--- config.mk ---
export PLATFORM = asap7
export DESIGN_NAME = sync_fifo_gen
export DESIGN_NICKNAME = d
export VERILOG_FILES = /design/src/rtl/sync_fifo_pkg.sv /design/src/rtl/fifo_mem.sv /design/src/rtl/sync_fifo_gen.sv
export SDC_FILE = /design/constraint.sdc
export NUM_CORES = 1
export LEC_CHECK = 0
export BUFFER_PORTS_ARGS = -buffer_cell BUFx2_ASAP7_75t_R
export CORE_MARGIN = 1.5
export CORE_UTILIZATION = 39
export CORNER = TC
export DETAILED_ROUTE_END_ITERATION = 12
export PLACE_DENSITY_LB_ADDON = 0.05
export SYNTH_ARGS = -nofsm -noshare
export SYNTH_HDL_FRONTEND = slang
export SYNTH_SLANG_ARGS = --single-unit
--- constraint.sdc ---
# times in ps, capacitances in fF
create_clock -name clk -period 385 [get_ports clk]
set_input_delay 38.5 -clock clk [delete_from_list [all_inputs] [get_ports clk]]
set_output_delay 38.5 -clock clk [all_outputs]
set_load 5 [all_outputs]
--- src/rtl/sync_fifo_pkg.sv ---
// Shared defaults and helpers for the single-clock FIFO.
package sync_fifo_pkg;

  localparam int unsigned DefDataW = 32;
  localparam int unsigned DefAddrW = 4;

  // Ceiling log2: the number of bits needed to hold values 0..value-1.
  function automatic int unsigned fifo_clog2(input int unsigned value);
    int unsigned result;
    result = 0;
    for (int i = 0; i < 32; i++) begin
      if ((32'd1 << i) < value) begin
        result = i + 1;
      end
    end
    return result;
  endfunction

endpackage

--- src/rtl/fifo_mem.sv ---
// Storage array for sync_fifo_gen: synchronous write, asynchronous read address.
module fifo_mem
  import sync_fifo_pkg::*;
#(
  parameter int unsigned DATA_W = DefDataW,
  parameter int unsigned ADDR_W = DefAddrW
) (
  input  logic              clk,
  input  logic              wr_en,
  input  logic [ADDR_W-1:0] wr_addr,
  input  logic [DATA_W-1:0] wr_data,
  input  logic [ADDR_W-1:0] rd_addr,
  output logic [DATA_W-1:0] rd_data
);

  logic [DATA_W-1:0] mem_q [2**ADDR_W];

  always_ff @(posedge clk) begin
    if (wr_en) begin
      mem_q[wr_addr] <= wr_data;
    end
  end

  assign rd_data = mem_q[rd_addr];

endmodule

--- src/rtl/sync_fifo_gen.sv ---
// Single-clock FIFO: binary wrap-bit pointers, level/threshold flags, sticky error
// flags and a selectable registered or first-word-fall-through read port.
module sync_fifo_gen
  import sync_fifo_pkg::*;
#(
  parameter int unsigned DATA_W   = DefDataW,
  parameter int unsigned ADDR_W   = DefAddrW,
  parameter int unsigned AF_LEVEL = (2**ADDR_W) - 2,
  parameter int unsigned AE_LEVEL = 2,
  parameter bit          FWFT     = 1'b0
) (
  input  logic              clk,
  input  logic              rst,
  input  logic              wr_en,
  input  logic [DATA_W-1:0] wr_data,
  input  logic              rd_en,
  output logic [DATA_W-1:0] rd_data,
  output logic              rd_valid,
  output logic              full,
  output logic              empty,
  output logic              almost_full,
  output logic              almost_empty,
  output logic [ADDR_W:0]   level,
  output logic              overflow,
  output logic              underflow,
  input  logic              err_clr
);

  localparam int unsigned     Depth   = 2**ADDR_W;
  localparam int unsigned     LevelW  = fifo_clog2(Depth + 1);
  localparam logic [ADDR_W:0] PtrOne  = {{ADDR_W{1'b0}}, 1'b1};
  localparam logic [ADDR_W:0] AfLevel = AF_LEVEL[ADDR_W:0];
  localparam logic [ADDR_W:0] AeLevel = AE_LEVEL[ADDR_W:0];

  logic [ADDR_W:0]   wr_ptr_q, wr_ptr_d;
  logic [ADDR_W:0]   rd_ptr_q, rd_ptr_d;
  logic              overflow_q, overflow_d;
  logic              underflow_q, underflow_d;
  logic              wr_accept, rd_accept;
  logic [LevelW-1:0] level_w;
  logic [DATA_W-1:0] mem_rdata;

  // Flags come from registered pointers only, so no input reaches an output combinationally.
  assign empty   = (wr_ptr_q == rd_ptr_q);
  assign full    = (wr_ptr_q[ADDR_W] != rd_ptr_q[ADDR_W]) &&
                   (wr_ptr_q[ADDR_W-1:0] == rd_ptr_q[ADDR_W-1:0]);
  assign level_w = wr_ptr_q - rd_ptr_q;
  assign level   = level_w;

  assign almost_full  = (level_w >= AfLevel);
  assign almost_empty = (level_w <= AeLevel);

  assign wr_accept = wr_en && !full;
  assign rd_accept = rd_en && !empty;

  always_comb begin
    wr_ptr_d    = wr_ptr_q;
    rd_ptr_d    = rd_ptr_q;
    overflow_d  = overflow_q;
    underflow_d = underflow_q;
    if (wr_accept) begin
      wr_ptr_d = wr_ptr_q + PtrOne;
    end
    if (rd_accept) begin
      rd_ptr_d = rd_ptr_q + PtrOne;
    end
    // A new error in the same cycle as err_clr must not be lost.
    if (err_clr) begin
      overflow_d  = 1'b0;
      underflow_d = 1'b0;
    end
    if (wr_en && full) begin
      overflow_d = 1'b1;
    end
    if (rd_en && empty) begin
      underflow_d = 1'b1;
    end
  end

  always_ff @(posedge clk) begin
    if (rst) begin
      wr_ptr_q    <= '0;
      rd_ptr_q    <= '0;
      overflow_q  <= 1'b0;
      underflow_q <= 1'b0;
    end else begin
      wr_ptr_q    <= wr_ptr_d;
      rd_ptr_q    <= rd_ptr_d;
      overflow_q  <= overflow_d;
      underflow_q <= underflow_d;
    end
  end

  assign overflow  = overflow_q;
  assign underflow = underflow_q;

  fifo_mem #(
    .DATA_W(DATA_W),
    .ADDR_W(ADDR_W)
  ) u_mem (
    .clk    (clk),
    .wr_en  (wr_accept),
    .wr_addr(wr_ptr_q[ADDR_W-1:0]),
    .wr_data(wr_data),
    .rd_addr(rd_ptr_q[ADDR_W-1:0]),
    .rd_data(mem_rdata)
  );

  if (FWFT) begin : g_fwft
    assign rd_data  = mem_rdata;
    assign rd_valid = !empty;
  end else begin : g_reg
    logic [DATA_W-1:0] rd_data_q;
    logic              rd_valid_q;

    always_ff @(posedge clk) begin
      if (rst) begin
        rd_data_q  <= '0;
        rd_valid_q <= 1'b0;
      end else begin
        rd_valid_q <= rd_accept;
        if (rd_accept) begin
          rd_data_q <= mem_rdata;
        end
      end
    end

    assign rd_data  = rd_data_q;
    assign rd_valid = rd_valid_q;
  end

endmodule

==> flow_metrics.tcl, run 1 <==
set metrics [dict create \
    synth-warning-count 1 \
    port_buffers 80 \
    clk_latency_ps 93 \
    sequentialPowerShare 0.488 \
    io_pins 81 \
    cts_tree "done" \
    critPathCaptureType "output port" \
    route.detailed.drc 0 \
    period_share 1.10 \
    core-area_um2 937 \
    final_common_cell "DFFHQNx1" \
    hpwl_mm 5.91 \
    slew_headroom 0.261 \
    fillers 4600 \
    finalNetCount 2939 \
    final_cell_mix "DFFHQNx1, AO21x1, NOR2x1, INVx1, NAND2x1" \
    vias_per_cell 7.77 \
    gp_congestion 0.542 \
    timing.final.hold_violations 0 \
    clockBufferDepth 3 \
    crit_path_frequent_cell "MAJx2" \
    worst-slew-pin-transition_ps 237 \
    grtUsageTotal 0.0973 \
    p_per_area_nw_per_um2 11800 \
    finalCriticalPeriod_ps 424 \
    ant_nets 0 \
    drt_iter0_drc 599 \
    grt_max_degree 83 \
    wire_per_inst_um 3.00 \
    switching_share 0.278 \
    crit_fanout 3 \
    cp_slowest_cell "DFFHQNx3" \
    leakagePower_nw 386 \
    critPathBufInv 3 \
    synth_area_leaders "DFFHQNx1, AO21x1, NOR2x1" \
    grt_pass1_wl_mm 13.7 \
    clock-skew-final_ps 9.36 \
    via_count 24900 \
    avgSynthCellArea_um2 0.129 \
    slew_viol_final 0 \
    cp_cell_sequence "BUFx12f -> INVx5 -> NAND2x2 -> FAx1 -> MAJx2 -> MAJx2 -> XNOR2x2 -> AO21x1 -> BUFx3" \
    syn_area_um2 369 \
    intPower_mw 3.39 \
    async_flop_share 0 \
    clk_pin_slew_ps 16 \
    rsz0062_at_grt "yes" \
    clock.fmax_mhz 2360 \
    combPwrFrac 0.219 \
    cts_buffers 34 \
    area_growth_pct 7.32 \
    hp-class "in2reg" \
    reg2reg_depth 8 \
    die_h_um 33.8 \
    power_mw 4.69 \
    drive_gt1_frac 0.260 \
    p_clk_frac 0.292 \
    maxCapViolCount 0 \
    drt_pass1_iterations 4 \
    rows 113 \
    crit_type "reg2out" \
    cts_root_buf "BUFx8" \
    cts.sinks 557 \
    synthDistinctLibCells 36 \
    crit_cells 9 \
    setup_violations 23 \
    grt_overflow_total 0 \
    critical_path_required_ps 347 \
    fin_ws_ps -38.9 \
    die_w_um 33.8 \
    antenna-diode-count 0 \
    start_kind "flop" \
    synthCells 2867 \
    ys.flop_type "DFFHQNx1" \
    ys_seq_elements 557 \
    switching_power_mw 1.30 \
    wl_mm 9.61 \
    initial_core_util 0.394 \
    arrival_ps 385 \
    netlist.area_leader.share 0.440 \
    dieArea_um2 1140 \
    htree_levels 2 \
    ir_drop_mv 3.72 \
    first_global_vias 22000 \
    slowest_delay_ps 74 \
    synth_largest_area_cell "DFFHQNx1" \
    utilization 0.422 \
    status "finished with violations" \
    syn-num-nets 2905 \
    violations "setup timing" \
    critical_path.top_delay_family "adder cells" \
    holdWs_ps 7.09 \
    fin_cells 3209 \
    min_delay_path_depth 3 \
    synth.yosys.seq_area_share 0.440 \
    dpl.cell_count 3084 \
]
cells by family after synthesis:
kind of cell | share of synthesized area
AOI/OAI and AO/OA | 0.239
xor gates and xnor gates | 0.00699
adders and majority gates | 0.00198
buffers and inverters | 0.0936
DFF | 0.440
and+or+nand+nor | 0.218
worst reg2reg max path, stage by stage, from the launching register on:
cell      delay [ps]
DFFHQNx3          74
BUFx12f           25
BUFx3             35
BUFx12f           39
AND2x4           128
AO21x1            24
AOI221x1          19
AO221x1           31
OA211x2           27
synthesized netlist by cell type (2+ instances only):
| library cell | instances |
|---|---|
| AND3x1 | 15 |
| OR3x1 | 44 |
| AND4x1 | 9 |
| NAND2x1 | 246 |
| AND2x2 | 100 |
| INVx2 | 2 |
| AO21x1 | 510 |
| OA21x2 | 44 |
| BUFx12f | 12 |
| BUFx3 | 54 |
| AOI221x1 | 24 |
| OA211x2 | 233 |
| DFFHQNx1 | 557 |
| AO221x1 | 25 |
| NOR2x1 | 453 |
| MAJx2 | 4 |
| AND5x1 | 2 |
| AO22x1 | 2 |
| BUFx2 | 163 |
| OR4x1 | 32 |
| INVx1 | 257 |
| BUFx4f | 3 |
| XNOR2x2 | 11 |
| AO21x2 | 30 |
| XOR2x2 | 4 |
| BUFx6f | 21 |
registers in the layout, indices dropped and copies added (netlist names):
name and flops:
u_mem.mem_q 512, rd_data 32, wr_ptr_q 5, underflow 1
rd_valid 1, rd_ptr_q 5, overflow 1
timing repair:
| item | CTS | global route |
|---|---|---|
| hold buffers | 42 | 0 |
| setup buffers | 7 | 10 |
| gates resized for setup | 19 | 50 |
| hold endpoints to repair | 481 | 0 |
| endpoints found under the setup margin | 6 | 89 |
| cloned | 2 | 4 |
| pin swaps | 4 | 25 |
power by group through the flow:
stage,Sequential [mW],Clock (mW),Combinational [mW]
after floorplan,2.33,0,0.836
after global placement,2.35,0,0.984
after detailed placement,2.35,0,0.988
after CTS,2.29,1.39,1.01
after global routing,2.30,1.44,1.08
final,2.29,1.37,1.03
stage by stage:
step	TNS, ps	worst slack (ps)	instance area [µm²]
2_1_floorplan	0	42.1	369
5_1_grt	-716	-52.3	396
4_1_cts	-153	-56.6	393
3_5_place_dp	0	17.6	374
6_report	-390	-38.9	396
3_3_place_gp	0	15.3	374
path summary, 6_finish.rpt:
check,startpoint,to,slack (ps)
min,wr_data[26],u_mem.mem_q[12][26]$_DFFE_PP_,7
max,rd_ptr_q[0]$_SDFFE_PP0P_,almost_full,-39
max reg2reg,rd_ptr_q[0]$_SDFFE_PP0P_,rd_data[8]$_SDFFE_PP0P_,-34
min reg2reg,u_mem.mem_q[15][0]$_DFFE_PP_,u_mem.mem_q[15][0]$_DFFE_PP_,65
area by class of cell:
cell class	instances	area [µm²]	area share
clock buffers	54	13.6	0.0344
inverters	259	11.5	0.0292
clock inverters	7	0.569	0.00144
well taps	283	8.25	0.0208
multi-input cells	1800	174	0.439
flip-flops and latches	557	163	0.410
repair buffers	249	25.8	0.0652
metal layers:
| metal | routed length, µm | GRT usage |
|---|---|---|
| M7 | 0 | 0 |
| M6 | 0 | 0 |
| M2 | 4380 | 0.251 |
| M4 | 754 | 0.0249 |
| M5 | 137 | 0.0115 |
| M3 | 4350 | 0.187 |
Power figures use the tool's default switching activity.
==> run 2: changes to the inputs <==
--- a/config.mk
+++ b/config.mk
@@ -11,6 +11,7 @@
 export CORNER = TC
 export DETAILED_ROUTE_END_ITERATION = 12
 export PLACE_DENSITY_LB_ADDON = 0.05
+export SKIP_CTS_REPAIR_TIMING = 1
 export SYNTH_ARGS = -nofsm -noshare
 export SYNTH_HDL_FRONTEND = slang
 export SYNTH_SLANG_ARGS = --single-unit
==> flow_metrics.tcl, run 2 (synthesis gave the netlist of run 1 again) <==
set metrics [dict create \
    status "finished with violations" \
    violations "setup timing" \
    drt_iter0_drc 604 \
    vias_per_cell 7.75 \
    die_w_um 33.8 \
    crit_path_frequent_cell "MAJx2" \
    multiInputGateArea_um2 174 \
    cts_buffers 34 \
    area_growth_pct 6.79 \
    utilization 0.420 \
    switching_share 0.277 \
    drt_pass1_iterations 4 \
    grt_max_degree 83 \
    clock-skew-final_ps 9.51 \
    core-area_um2 937 \
    cts_root_buf "BUFx8" \
    port_buffers 80 \
    clk_pin_slew_ps 16 \
    ant_nets 0 \
    combPwrFrac 0.218 \
    gp_congestion 0.542 \
    maxCapViolCount 0 \
    route.detailed.drc 0 \
    grt_overflow_total 0 \
    critPathCaptureType "output port" \
    final_cell_mix "DFFHQNx1, AO21x1, NOR2x1, INVx1, NAND2x1" \
    via_count 24700 \
    start_kind "flop" \
    critical_path_required_ps 347 \
    fillers 4580 \
    hp-class "in2reg" \
    cp_slowest_cell "DFFHQNx3" \
    drive_gt1_frac 0.256 \
    initial_core_util 0.394 \
    hpwl_mm 5.91 \
    power_mw 4.68 \
    slew_headroom 0.189 \
    cts.sinks 557 \
    slew_viol_final 0 \
    wire_per_inst_um 2.96 \
    intPower_mw 3.38 \
    arrival_ps 403 \
    finalNetCount 2923 \
    cts_tree "done" \
    clockBufferDepth 3 \
    design_area_um2 394 \
    dieArea_um2 1140 \
    final_common_cell "DFFHQNx1" \
    io_pins 81 \
    finalCriticalPeriod_ps 442 \
    first_global_vias 21700 \
    slowest_delay_ps 76 \
    setup_violations 18 \
    grtUsageTotal 0.0963 \
    rows 113 \
    regArea_um2 163 \
    largest_register_ffs 512 \
    sequentialPowerShare 0.490 \
    clock.fmax_mhz 2260 \
    fin_ws_ps -56.7 \
    leakagePower_nw 382 \
    top_register "u_mem.mem_q" \
    timing.final.hold_violations 0 \
    worst-slew-pin-transition_ps 260 \
    clk_latency_ps 93 \
    ir_drop_mv 3.71 \
    crit_type "reg2out" \
    p_per_area_nw_per_um2 11900 \
    htree_levels 2 \
    crit_fanout 3 \
    cp_cell_sequence "BUFx12f -> INVx5 -> NAND2x2 -> FAx1 -> MAJx2 -> MAJx2 -> XNOR2x2 -> AO21x1 -> BUFx3" \
    dpl_cell_area_um2 374 \
    period_share 1.15 \
    holdWs_ps 7.21 \
    wl_mm 9.46 \
    switching_power_mw 1.30 \
    r2r_slack_ps -44 \
    grt_pass1_wl_mm 13.6 \
    die_h_um 33.8 \
    rsz0062_at_grt "yes" \
    p_clk_frac 0.292 \
    antenna-diode-count 0 \
]
[run 2: cell count changes in the layout (fill, tap and decap cells not counted), sizes merged]
cell / delta
BUF: -14
AND2: -2
[run 2: path summary, 6_finish.rpt]
kind	start	depth (start not counted)	end
setup / recovery	rd_ptr_q[0]$_SDFFE_PP0P_	9	almost_full
setup reg to reg	rd_ptr_q[0]$_SDFFE_PP0P_	8	rd_data[8]$_SDFFE_PP0P_
hold reg to reg	u_mem.mem_q[15][0]$_DFFE_PP_	2	u_mem.mem_q[15][0]$_DFFE_PP_
hold / removal	wr_data[26]	3	u_mem.mem_q[12][26]$_DFFE_PP_
[run 2: layer usage]
layer / GRT usage / vias up / wire, µm
M1: - / 9509 / -
M2: 0.245 / 14000 / 4310
M3: 0.184 / 1053 / 4270
M4: 0.0288 / 118 / 737
M5: 0.0120 / 2 / 136
M6: 0 / 0 / 0
M7: 0 / - / 0
[run 2: final cells by class]
cell class / count / share of cell area
Inverter: 259 / 0.0292
Multi-Input combinational cell: 1798 / 0.441
Clock inverter: 7 / 0.00144
Sequential cell: 557 / 0.412
Tap cell: 283 / 0.0209
Timing Repair Buffer: 235 / 0.0609
Clock buffer: 54 / 0.0346
[run 2: critical path, delay by kind of cell, from the launching register on]
family | cells | cell delay [ps]
DFF | 1 | 76
xor gates and xnor gates | 1 | 40
buffers and inverters | 3 | 57
adders and majority gates | 3 | 99
and+or+nand+nor | 1 | 11
AOI/OAI and AO/OA | 1 | 25
[run 2: power groups by stage]
stage	registers [mW]	clock network, mW	logic [mW]
floorplan	2.33	0	0.836
global placement	2.35	0	0.984
detailed placement	2.35	0	0.988
CTS	2.29	1.39	0.993
global route	2.30	1.44	1.07
finish	2.29	1.37	1.02
[run 2: per-stage QoR]
stage | setup WS [ps] | cells | setup TNS [ps]
6_report | -56.7 | 3193 | -453
4_1_cts | -89.5 | 3145 | -331
3_5_place_dp | 17.6 | 3084 | 0
2_1_floorplan | 42.1 | 2867 | 0
5_1_grt | -71.8 | 3193 | -824
3_3_place_gp | 15.3 | 3084 | 0
